===== config.mk =====
export PLATFORM = asap7
export DESIGN_NAME = max7219_spi_receiver
export DESIGN_NICKNAME = d
export VERILOG_FILES = /design/src/rtl/max7219_pkg.sv /design/src/rtl/sync_edge_detect.sv /design/src/rtl/max7219_spi_receiver.sv
export SDC_FILE = /design/constraint.sdc
export NUM_CORES = 1
export LEC_CHECK = 0
export BUFFER_PORTS_ARGS = -buffer_cell BUFx4_ASAP7_75t_R
export CAP_MARGIN = 20
export CORE_UTILIZATION = 24
export CORNER = TC
export DETAILED_ROUTE_END_ITERATION = 8
export RECOVER_POWER = 50
export SLEW_MARGIN = 20
export SYNTH_ARGS = -nofsm -noshare
export SYNTH_HDL_FRONTEND = slang
export SYNTH_SLANG_ARGS = --single-unit

===== constraint.sdc =====
# times in ps, capacitances in fF
create_clock -name clk -period 647 [get_ports clk]
set_input_delay 32.35 -clock clk [delete_from_list [all_inputs] [get_ports clk]]
set_output_delay 32.35 -clock clk [all_outputs]
set_load 2 [all_outputs]

===== src/rtl/max7219_pkg.sv =====
// Shared definitions for the MAX7219 serial link: register addresses, frame size
// and the receiver FSM encoding.
package max7219_pkg;

  localparam int FRAME_BITS = 16;

  localparam logic [3:0] NOOP      = 4'h0;
  localparam logic [3:0] DIGIT0    = 4'h1;
  localparam logic [3:0] DIGIT1    = 4'h2;
  localparam logic [3:0] DIGIT2    = 4'h3;
  localparam logic [3:0] DIGIT3    = 4'h4;
  localparam logic [3:0] DIGIT4    = 4'h5;
  localparam logic [3:0] DIGIT5    = 4'h6;
  localparam logic [3:0] DIGIT6    = 4'h7;
  localparam logic [3:0] DIGIT7    = 4'h8;
  localparam logic [3:0] DECODE    = 4'h9;
  localparam logic [3:0] INTENSITY = 4'hA;
  localparam logic [3:0] SCANLIMIT = 4'hB;
  localparam logic [3:0] SHUTDOWN  = 4'hC;
  localparam logic [3:0] TEST      = 4'hF;

  typedef enum logic [1:0] {
    ST_IDLE  = 2'd0,
    ST_SHIFT = 2'd1,
    ST_LATCH = 2'd2
  } rx_state_e;

endpackage


===== src/rtl/sync_edge_detect.sv =====
// Multi-flop synchroniser for one asynchronous input, with one extra flop
// providing single-cycle rise/fall pulses on the synchronised level.
module sync_edge_detect #(
  parameter int   SYNC_STAGES = 2,
  parameter logic RESET_VAL   = 1'b0
) (
  input  logic clk,
  input  logic rst_n,
  input  logic i_async,
  output logic o_level,
  output logic o_rise,
  output logic o_fall
);

  logic [SYNC_STAGES-1:0] r_sync;
  logic                   r_prev;

  // NOTE: non-blocking assignments make every flop sample its predecessor's old
  // value, so the chain really delays by SYNC_STAGES cycles.
  always_ff @(posedge clk or negedge rst_n) begin
    if (!rst_n) begin
      r_sync <= {SYNC_STAGES{RESET_VAL}};
      r_prev <= RESET_VAL;
    end else begin
      r_sync <= {r_sync[SYNC_STAGES-2:0], i_async};
      r_prev <= r_sync[SYNC_STAGES-1];
    end
  end

  assign o_level = r_sync[SYNC_STAGES-1];
  assign o_rise  = o_level & ~r_prev;
  assign o_fall  = ~o_level & r_prev;

endmodule


===== src/rtl/max7219_spi_receiver.sv =====
// Receiving end of the MAX7219 3-wire link: deserialises 16-bit frames and keeps
// a MAX7219-equivalent register file (8 digit rows plus control registers).
module max7219_spi_receiver
  import max7219_pkg::*;
#(
  parameter int   SYNC_STAGES    = 2,
  parameter logic RESET_SHUTDOWN = 1'b1
) (
  input  logic       clk,
  input  logic       rst_n,
  input  logic       spi_din,
  input  logic       spi_cs,
  input  logic       spi_sclk,
  output logic       spi_dout,
  output logic       frame_valid,
  output logic [3:0] frame_addr,
  output logic [7:0] frame_data,
  output logic       frame_err,
  input  logic [2:0] row_sel,
  output logic [7:0] row_data,
  output logic [7:0] decode_mode,
  output logic [3:0] intensity,
  output logic [2:0] scan_limit,
  output logic       shutdown,
  output logic       display_test
);

  logic w_cs_rise, w_cs_fall, w_cs_level_unused;
  logic w_sclk_rise, w_sclk_level_unused, w_sclk_fall_unused;
  logic w_din, w_din_rise_unused, w_din_fall_unused;

  sync_edge_detect #(.SYNC_STAGES(SYNC_STAGES), .RESET_VAL(1'b1)) u_sync_cs (
    .clk(clk), .rst_n(rst_n), .i_async(spi_cs),
    .o_level(w_cs_level_unused), .o_rise(w_cs_rise), .o_fall(w_cs_fall)
  );

  sync_edge_detect #(.SYNC_STAGES(SYNC_STAGES), .RESET_VAL(1'b0)) u_sync_sclk (
    .clk(clk), .rst_n(rst_n), .i_async(spi_sclk),
    .o_level(w_sclk_level_unused), .o_rise(w_sclk_rise), .o_fall(w_sclk_fall_unused)
  );

  sync_edge_detect #(.SYNC_STAGES(SYNC_STAGES), .RESET_VAL(1'b0)) u_sync_din (
    .clk(clk), .rst_n(rst_n), .i_async(spi_din),
    .o_level(w_din), .o_rise(w_din_rise_unused), .o_fall(w_din_fall_unused)
  );

  rx_state_e   r_state, w_state_nxt;
  logic        w_clear, w_shift_en, w_commit, w_reject;
  logic [15:0] r_shift;
  logic [4:0]  r_bit_cnt;

  always_ff @(posedge clk or negedge rst_n) begin
    if (!rst_n) r_state <= ST_IDLE;
    else        r_state <= w_state_nxt;
  end

  // NOTE: every signal gets a default before the case so no path leaves one
  // unassigned, which would otherwise infer a latch.
  always_comb begin
    w_state_nxt = r_state;
    w_clear     = 1'b0;
    w_shift_en  = 1'b0;
    w_commit    = 1'b0;
    w_reject    = 1'b0;
    case (r_state)
      ST_IDLE: begin
        if (w_cs_fall) begin
          w_clear     = 1'b1;
          w_state_nxt = ST_SHIFT;
        end
      end
      ST_SHIFT: begin
        // A coincident sclk edge is still shifted in as the frame closes.
        w_shift_en = w_sclk_rise;
        if (w_cs_rise) w_state_nxt = ST_LATCH;
      end
      ST_LATCH: begin
        w_state_nxt = ST_IDLE;
        if (r_bit_cnt >= 5'(FRAME_BITS)) w_commit = 1'b1;
        else                             w_reject = 1'b1;
      end
      default: w_state_nxt = ST_IDLE;
    endcase
  end

  always_ff @(posedge clk or negedge rst_n) begin
    if (!rst_n) begin
      r_shift   <= '0;
      r_bit_cnt <= '0;
    end else if (w_clear) begin
      r_shift   <= '0;
      r_bit_cnt <= '0;
    end else if (w_shift_en) begin
      r_shift <= {r_shift[14:0], w_din};
      if (r_bit_cnt != 5'd31) r_bit_cnt <= r_bit_cnt + 5'd1;
    end
  end

  assign spi_dout = r_shift[15];

  logic [3:0] w_addr;
  logic [7:0] w_data;
  logic [2:0] w_row_idx;
  logic       w_is_row;

  assign w_addr    = r_shift[11:8];
  assign w_data    = r_shift[7:0];
  assign w_row_idx = 3'(w_addr - DIGIT0);
  assign w_is_row  = (w_addr >= DIGIT0) && (w_addr <= DIGIT7);

  logic [7:0] r_rows [8];
  logic       r_frame_valid, r_frame_err, r_shutdown, r_display_test;
  logic [3:0] r_frame_addr, r_intensity;
  logic [7:0] r_frame_data, r_decode_mode, r_row_data;
  logic [2:0] r_scan_limit;

  // NOTE: the row array is reset explicitly because rows must read 0x00 after
  // reset; this costs a reset net per bit, so it stays flops rather than RAM.
  always_ff @(posedge clk or negedge rst_n) begin
    if (!rst_n) begin
      for (int i = 0; i < 8; i++) r_rows[i] <= '0;
      r_frame_valid  <= 1'b0;
      r_frame_err    <= 1'b0;
      r_frame_addr   <= '0;
      r_frame_data   <= '0;
      r_decode_mode  <= '0;
      r_intensity    <= '0;
      r_scan_limit   <= '0;
      r_shutdown     <= RESET_SHUTDOWN;
      r_display_test <= 1'b0;
      r_row_data     <= '0;
    end else begin
      r_frame_valid <= w_commit;
      r_frame_err   <= w_reject;
      r_row_data    <= r_rows[row_sel];
      if (w_commit) begin
        r_frame_addr <= w_addr;
        r_frame_data <= w_data;
        case (w_addr)
          DECODE:    r_decode_mode  <= w_data;
          INTENSITY: r_intensity    <= w_data[3:0];
          SCANLIMIT: r_scan_limit   <= w_data[2:0];
          SHUTDOWN:  r_shutdown     <= ~w_data[0];
          TEST:      r_display_test <= w_data[0];
          default:   if (w_is_row) r_rows[w_row_idx] <= w_data;
        endcase
      end
    end
  end

  assign frame_valid  = r_frame_valid;
  assign frame_err    = r_frame_err;
  assign frame_addr   = r_frame_addr;
  assign frame_data   = r_frame_data;
  assign row_data     = r_row_data;
  assign decode_mode  = r_decode_mode;
  assign intensity    = r_intensity;
  assign scan_limit   = r_scan_limit;
  assign shutdown     = r_shutdown;
  assign display_test = r_display_test;

endmodule

==> results of run 1 <==
[per-layer routing]
metal	track usage	vias up	wire, um
M1	-	2320	-
M4	0.0152	43	150
M5	0.0106	0	38
M6	0	0	0
M7	0	-	0
M3	0.100	327	1010
M2	0.133	3791	862
[cell usage in the layout, fill, tap and decap left out]
cell type    instances
NOR2x1              14
OR4x1                6
AND2x2              11
NAND2x1             56
AO21x1              45
DFFASRHQNx1        134
BUFx3                1
AND3x1              24
BUFx10              18
INVx1              101
INVx3                4
AND5x1               3
NOR3x1               1
INVx4                3
BUFx2               14
OA21x2              74
OAI22x1              1
TIEHIx1            134
OR2x2                1
OAI21x1              4
OA211x2             40
OR3x1               42
BUFx4               47
MAJx2                1
OR5x1                2
AND3x4               1
BUFx8                1
AND5x2               1
AND4x1               2
OR2x6                1
AOI21x1             29
INVx5                3
[final timing paths]
kind	startpoint	end	slack, ps
setup / recovery	r_shift[11]	r_rows[55]	264
hold / removal	row_sel[2]	row_data[7]	5
setup reg to reg	r_shift[11]	r_rows[55]	264
hold reg to reg	u_sync_cs.r_sync[0]	u_sync_cs.r_sync[1]	43
max in group asynchronous	rst_n	r_rows[31]	375
min in group asynchronous	rst_n	frame_addr[2]	34
[layout make-up]
type	instances	area, sq um	area share
Clock inverter	10	0.860	0.00772
Tie cell	134	5.86	0.0526
Timing Repair Buffer	60	5.73	0.0514
Multi-Input combinational cell	359	35.5	0.318
Inverter	101	4.42	0.0397
Sequential cell	134	50.8	0.456
Tap cell	146	4.26	0.0382
Clock buffer	21	4.02	0.0361
[registers in the layout, summed over array words and instances, names as in the netlist]
name,cells
frame_addr,4
r_shift,16
frame_data,8
u_sync_cs.r_sync,2
display_test,1
intensity,4
u_sync_sclk.r_prev,1
scan_limit,3
frame_err,1
u_sync_sclk.r_sync,2
decode_mode,8
r_state,2
r_rows,64
r_bit_cnt,5
u_sync_din.r_sync,2
shutdown,1
row_data,8
u_sync_cs.r_prev,1
frame_valid,1
[through the flow]
stage	setup WS, ps	util
2_1_floorplan	394	-
3_3_place_gp	281	0.272
3_5_place_dp	273	0.272
4_1_cts	267	0.286
5_1_grt	246	0.286
6_report	264	0.286
[worst max-delay path, delay by kind of cell, from the launching register on]
family,cells,cell delay (ps)
AO/OA/AOI/OAI,1,26
flip-flops,1,131
buffers and inverters,1,60
AND/OR/NAND/NOR,2,138
[power groups by stage]
stage | clock (mW) | sequential (mW) | combinational (mW)
floorplan | 0 | 0.176 | 0.0676
global placement | 0 | 0.188 | 0.0750
detailed placement | 0 | 0.188 | 0.0753
CTS | 0.241 | 0.184 | 0.0766
global route | 0.249 | 0.186 | 0.0810
finish | 0.239 | 0.184 | 0.0765
[logic make-up after synthesis]
group,count (synthesis),share of synthesized area
AOI/OAI and AO/OA,193,0.214
and+or+nand+nor,165,0.161
buffers and inverters,141,0.0835
DFF,134,0.539
adders and majority gates,1,0.00139
other,1,0.000465
==> flow_summary_export.csv, run 1 <==
group,metric,value,unit
outcome,status,"finished with violations",
outcome,violations,"slew limit",
detailed_routing,wl_per_cell,2.14,um
logic_synthesis,synth.distinct_cells,29,
logic_synthesis,ys_warn_count,1,
timing,min_period,383,ps
timing,finalSetupViolCount,0,
detailed_routing,routed_wl,2070,um
pwr,combPwrFrac,0.153,
logic_synthesis,ys_top_cells_by_area,"DFFASRHQNx1 (54%), OA21x2 (8.0%), NAND2x1 (5.2%)",
setup_path,cp-start-kind,"flip-flop",
setup_path,crit_chain,"INVx1 -> OR5x1 -> NAND2x1 -> OA21x2",
pwr,p_sw_frac,0.355,
setup_path,worstPathRequired,710,ps
placement,dp_hpwl,1390,um
clock_network,clkTransAtPathRegs,15,ps
pwr,p_per_area,4490,nW/um^2
logic_synthesis,avgSynthCellArea,0.148,sq um
setup_path,path_class,"reg -> reg",
setup_path,ff2ff_path_depth,4,
setup_path,crit_fanout,25,
floorplanning,start_util,0.242,
clock_network,clkLatencyLatePin,84,ps
timing,rsz0062_at_grt,"false",
pwr,p_sw,178,uW
pwr,ir_drop,1.65,mV
pwr,clkPwrFrac,0.478,
floorplanning,die_area,476,sq um
layout,final_cells,965,
setup_path,worst_ep_arrival_time,446,ps
detailed_routing,viasPerCell,6.72,
job,drv_cap,0,
timing,relSlewSlack,-0.273,
logic_synthesis,seq_area_frac_synth,0.539,
logic_synthesis,yosysTopAreaCell,"DFFASRHQNx1",
placement,place_area,106,sq um
layout,syn2layout_area_growth,18.3,%
timing,finalHoldViolCount,0,
timing,fmax,2610,MHz
placement,routabilityCongestion,0.529,
detailed_routing,drt_iter0_drc,162,
global_route,first_global_vias,5626,
layout,nets,815,
floorplanning,die_w,21.8,um
logic_synthesis,ys.flop_type,"DFFASRHQNx1",
floorplanning,die_h,21.8,um
pwr,intPower,322,uW
timing,min_period_over_period,0.593,
floorplanning,rows,73,
clock_network,cts_buffers,17,
placement,portBuffers,47,
pwr,seq_power_share,0.369,
logic_synthesis,yosysMostFrequentCell,"DFFASRHQNx1",
layout,layout-drive-gt1-share,0.270,
clock_network,cts_resized,0,
logic_synthesis,synth_seq_cells,134,
clock_network,clock_sinks,134,
timing,slew_violations,83,
timing,timing.hold.ws,5.14,ps
clock_network,cts_setup_buffers,0,
layout,antenna_cells,0,
clock_network,cts_tree,"done",
global_route,grt_max_degree,83,
clock_network,cts-root-buf,"BUFx4",
clock_network,clockBufferDepth,2,
global_route,track_usage,0.0528,
setup_path,crit_slowest_cell,"DFFASRHQNx1",
layout,fin_area,111,sq um
detailed_routing,ant_nets,0,
floorplanning,core,390,sq um
placement,dpl.cell_count,923,
logic_synthesis,syn_inst,635,
layout,nFillCells,1733,
logic_synthesis,yosysTopAreaCellShare,0.539,
pwr,power,500,uW
setup_path,cpPeakStageDelay,131,ps
logic_synthesis,syn_area,94.2,sq um
pwr,leakagePower,83.2,nW
global_route,grt_pass1_wl,3170,um
logic_synthesis,ys_async_sr_fraction,1.00,
setup_path,worst_setup_path_end_kind,"flip-flop",
detailed_routing,drc,0,
floorplanning,io_pins,48,
timing,final.setup.tns,0,ps
timing,tightest_slew,407,ps
logic_synthesis,ys_top_cells_by_count,"DFFASRHQNx1 (134), INVx1 (101), OA21x2 (74)",
hold_path,min_path_cells,3,
timing,fin_skew,5.63,ps
clock_network,postCtsHoldBufs,11,
global_route,overflow,0,
hold_path,hold_class,"in -> reg",
clock_network,h-tree-depth,4,
detailed_routing,vias,6481,
detailed_routing,dr.pass1.iters,4,
(Power assumes the default switching activity.)
==> inputs of run 2 (changes only) <==
clock period = 350 ps   (was 647 ps; I/O delays follow)
==> run 2 against run 1 <==
Net effect: the flow now finishes without violations; worst hold slack better by 4.0 ps; first-iteration DRC count increased by 19%; fmax rose by 30%; die area is the same; power grew 88%; largest cell class unchanged; highest routed layer unchanged.
==> flow_summary_export.csv, run 2 (synthesis results as in run 1) <==
group,metric,value,unit
global_route,overflow,0,
timing,rsz0062_at_grt,"false",
timing,tightest_slew,255,ps
floorplanning,io_pins,48,
floorplanning,core,390,sq um
clock_network,cts_tree,"done",
layout,nets,833,
setup_path,crit_chain,"INVx1 -> BUFx2 -> OR4x1 -> OA211x2",
placement,routabilityCongestion,0.553,
detailed_routing,vias,6563,
timing,min_period_over_period,0.840,
layout,seq_area,50.8,sq um
detailed_routing,ant_nets,0,
layout,multi_input_area,35.5,sq um
detailed_routing,routed_wl,2110,um
timing,fin_skew,5.54,ps
hold_path,hold_class,"in -> reg",
clock_network,cts_resized,0,
clock_network,clkTransAtPathRegs,15,ps
clock_network,clkLatencyLatePin,86,ps
setup_path,crit_fanout,21,
timing,relSlewSlack,0.202,
placement,dp_hpwl,1430,um
timing,finalSetupViolCount,0,
detailed_routing,dr.pass1.iters,4,
setup_path,worst_ep_arrival_time,371,ps
floorplanning,rows,73,
timing,final.setup.tns,0,ps
timing,slew_violations,0,
floorplanning,start_util,0.242,
setup_path,worst_setup_path_end_kind,"flip-flop",
setup_path,crit_slowest_cell,"OR4x1",
setup_path,critPathBufInv,2,
setup_path,cp.depth,4,
detailed_routing,wl_per_cell,2.15,um
setup_path,ff2ff_path_depth,4,
layout,reg_top3,"r_rows x64, r_shift x16",
clock_network,cts-root-buf,"BUFx4",
detailed_routing,viasPerCell,6.67,
layout,largest_register_ffs,64,
layout,syn2layout_area_growth,20.1,%
clock_network,clockBufferDepth,2,
job,drv_cap,0,
clock_network,postCtsHoldBufs,18,
timing,min_period,294,ps
outcome,status,"finished, final reports clean",
timing,timing.hold.ws,9.12,ps
setup_path,crit_family,"simple AND/OR/NAND/NOR gates",
clock_network,clock_sinks,134,
clock_network,cts_setup_buffers,0,
pwr,p_per_area,8320,nW/um^2
setup_path,path_class,"reg -> reg",
clock_network,cts_buffers,17,
layout,largest-register,"r_rows",
floorplanning,die_w,21.8,um
detailed_routing,drc,0,
timing,finalHoldViolCount,0,
setup_path,cp-start-kind,"flip-flop",
global_route,grt_pass1_wl,3230,um
pwr,ir_drop,3.05,mV
detailed_routing,drt_iter0_drc,192,
layout,most-common-layout-cells,"DFFASRHQNx1 (134), TIEHIx1 (134), INVx1 (101)",
placement,portBuffers,47,
layout,antenna_cells,0,
clock_network,h-tree-depth,4,
layout,nFillCells,1736,
hold_path,min_path_cells,5,
floorplanning,die_area,476,sq um
pwr,leakagePower,85.5,nW
floorplanning,die_h,21.8,um
global_route,track_usage,0.0540,
global_route,first_global_vias,5787,
global_route,grt_max_degree,55,
setup_path,cpPeakStageDelay,88,ps
timing,fmax,3400,MHz
setup_path,worstPathRequired,427,ps
layout,layout-drive-gt1-share,0.286,
[run 2: cell types whose count changed in the layout (fill, tap and decap cells not counted), sizes merged]
cell,before,now
INV,111,113
BUF,81,98
[run 2: where the power goes]
| part | internal [mW] | switching, mW |
|---|---|---|
| Clock | 0.245 | 0.204 |
| Combinational | 0.0532 | 0.106 |
| Sequential | 0.301 | 0.0309 |
| Total | 0.599 | 0.341 |
[run 2: worst min-delay path, cell delays in order]
cell	delay [ps]
BUFx2	15
BUFx2	17
BUFx2	17
BUFx4	24
BUFx2	18
[run 2: path summary, 6_finish.rpt]
| kind | to | from | slack [ps] |
|---|---|---|---|
| max reg2reg | r_shift[4] | r_state[0] | 56 |
| max | r_shift[4] | r_state[0] | 56 |
| min | u_sync_sclk.r_sync[0] | spi_sclk | 9 |
| min in group asynchronous | frame_data[6] | rst_n | 31 |
| max in group asynchronous | shutdown | rst_n | 226 |
| min reg2reg | u_sync_cs.r_sync[1] | u_sync_cs.r_sync[0] | 44 |
[run 2: cell type report]
cell class              count  area share
tie cells                 134      0.0519
flip-flops and latches    134       0.449
well taps                 146      0.0377
clock inverters            12      0.0102
inverters                 101      0.0391
repair buffers             78      0.0641
multi-input cells         359       0.314
clock buffers              20      0.0341
[run 2: routing by layer]
metal | up-vias | routed length [um] | track usage
M1 | 2357 | - | -
M2 | 3816 | 838 | 0.130
M5 | 0 | 30 | 0.0101
M4 | 38 | 182 | 0.0175
M3 | 352 | 1060 | 0.107
M6 | 0 | 0 | 0
M7 | - | 0 | 0
[run 2: metrics by stage]
| step | power, mW | setup WS, ps | utilization | area [sq um] | instances |
|---|---|---|---|---|---|
| 2_1_floorplan | 0.451 | 97.3 | - | 100 | 768 |
| 3_3_place_gp | 0.493 | 63.4 | 0.274 | 107 | 934 |
| 3_5_place_dp | 0.493 | 65.5 | 0.274 | 107 | 934 |
| 4_1_cts | 0.943 | 60.0 | 0.290 | 113 | 984 |
| 5_1_grt | 0.971 | 48.2 | 0.290 | 113 | 984 |
| 6_report | 0.941 | 56.0 | 0.290 | 113 | 984 |
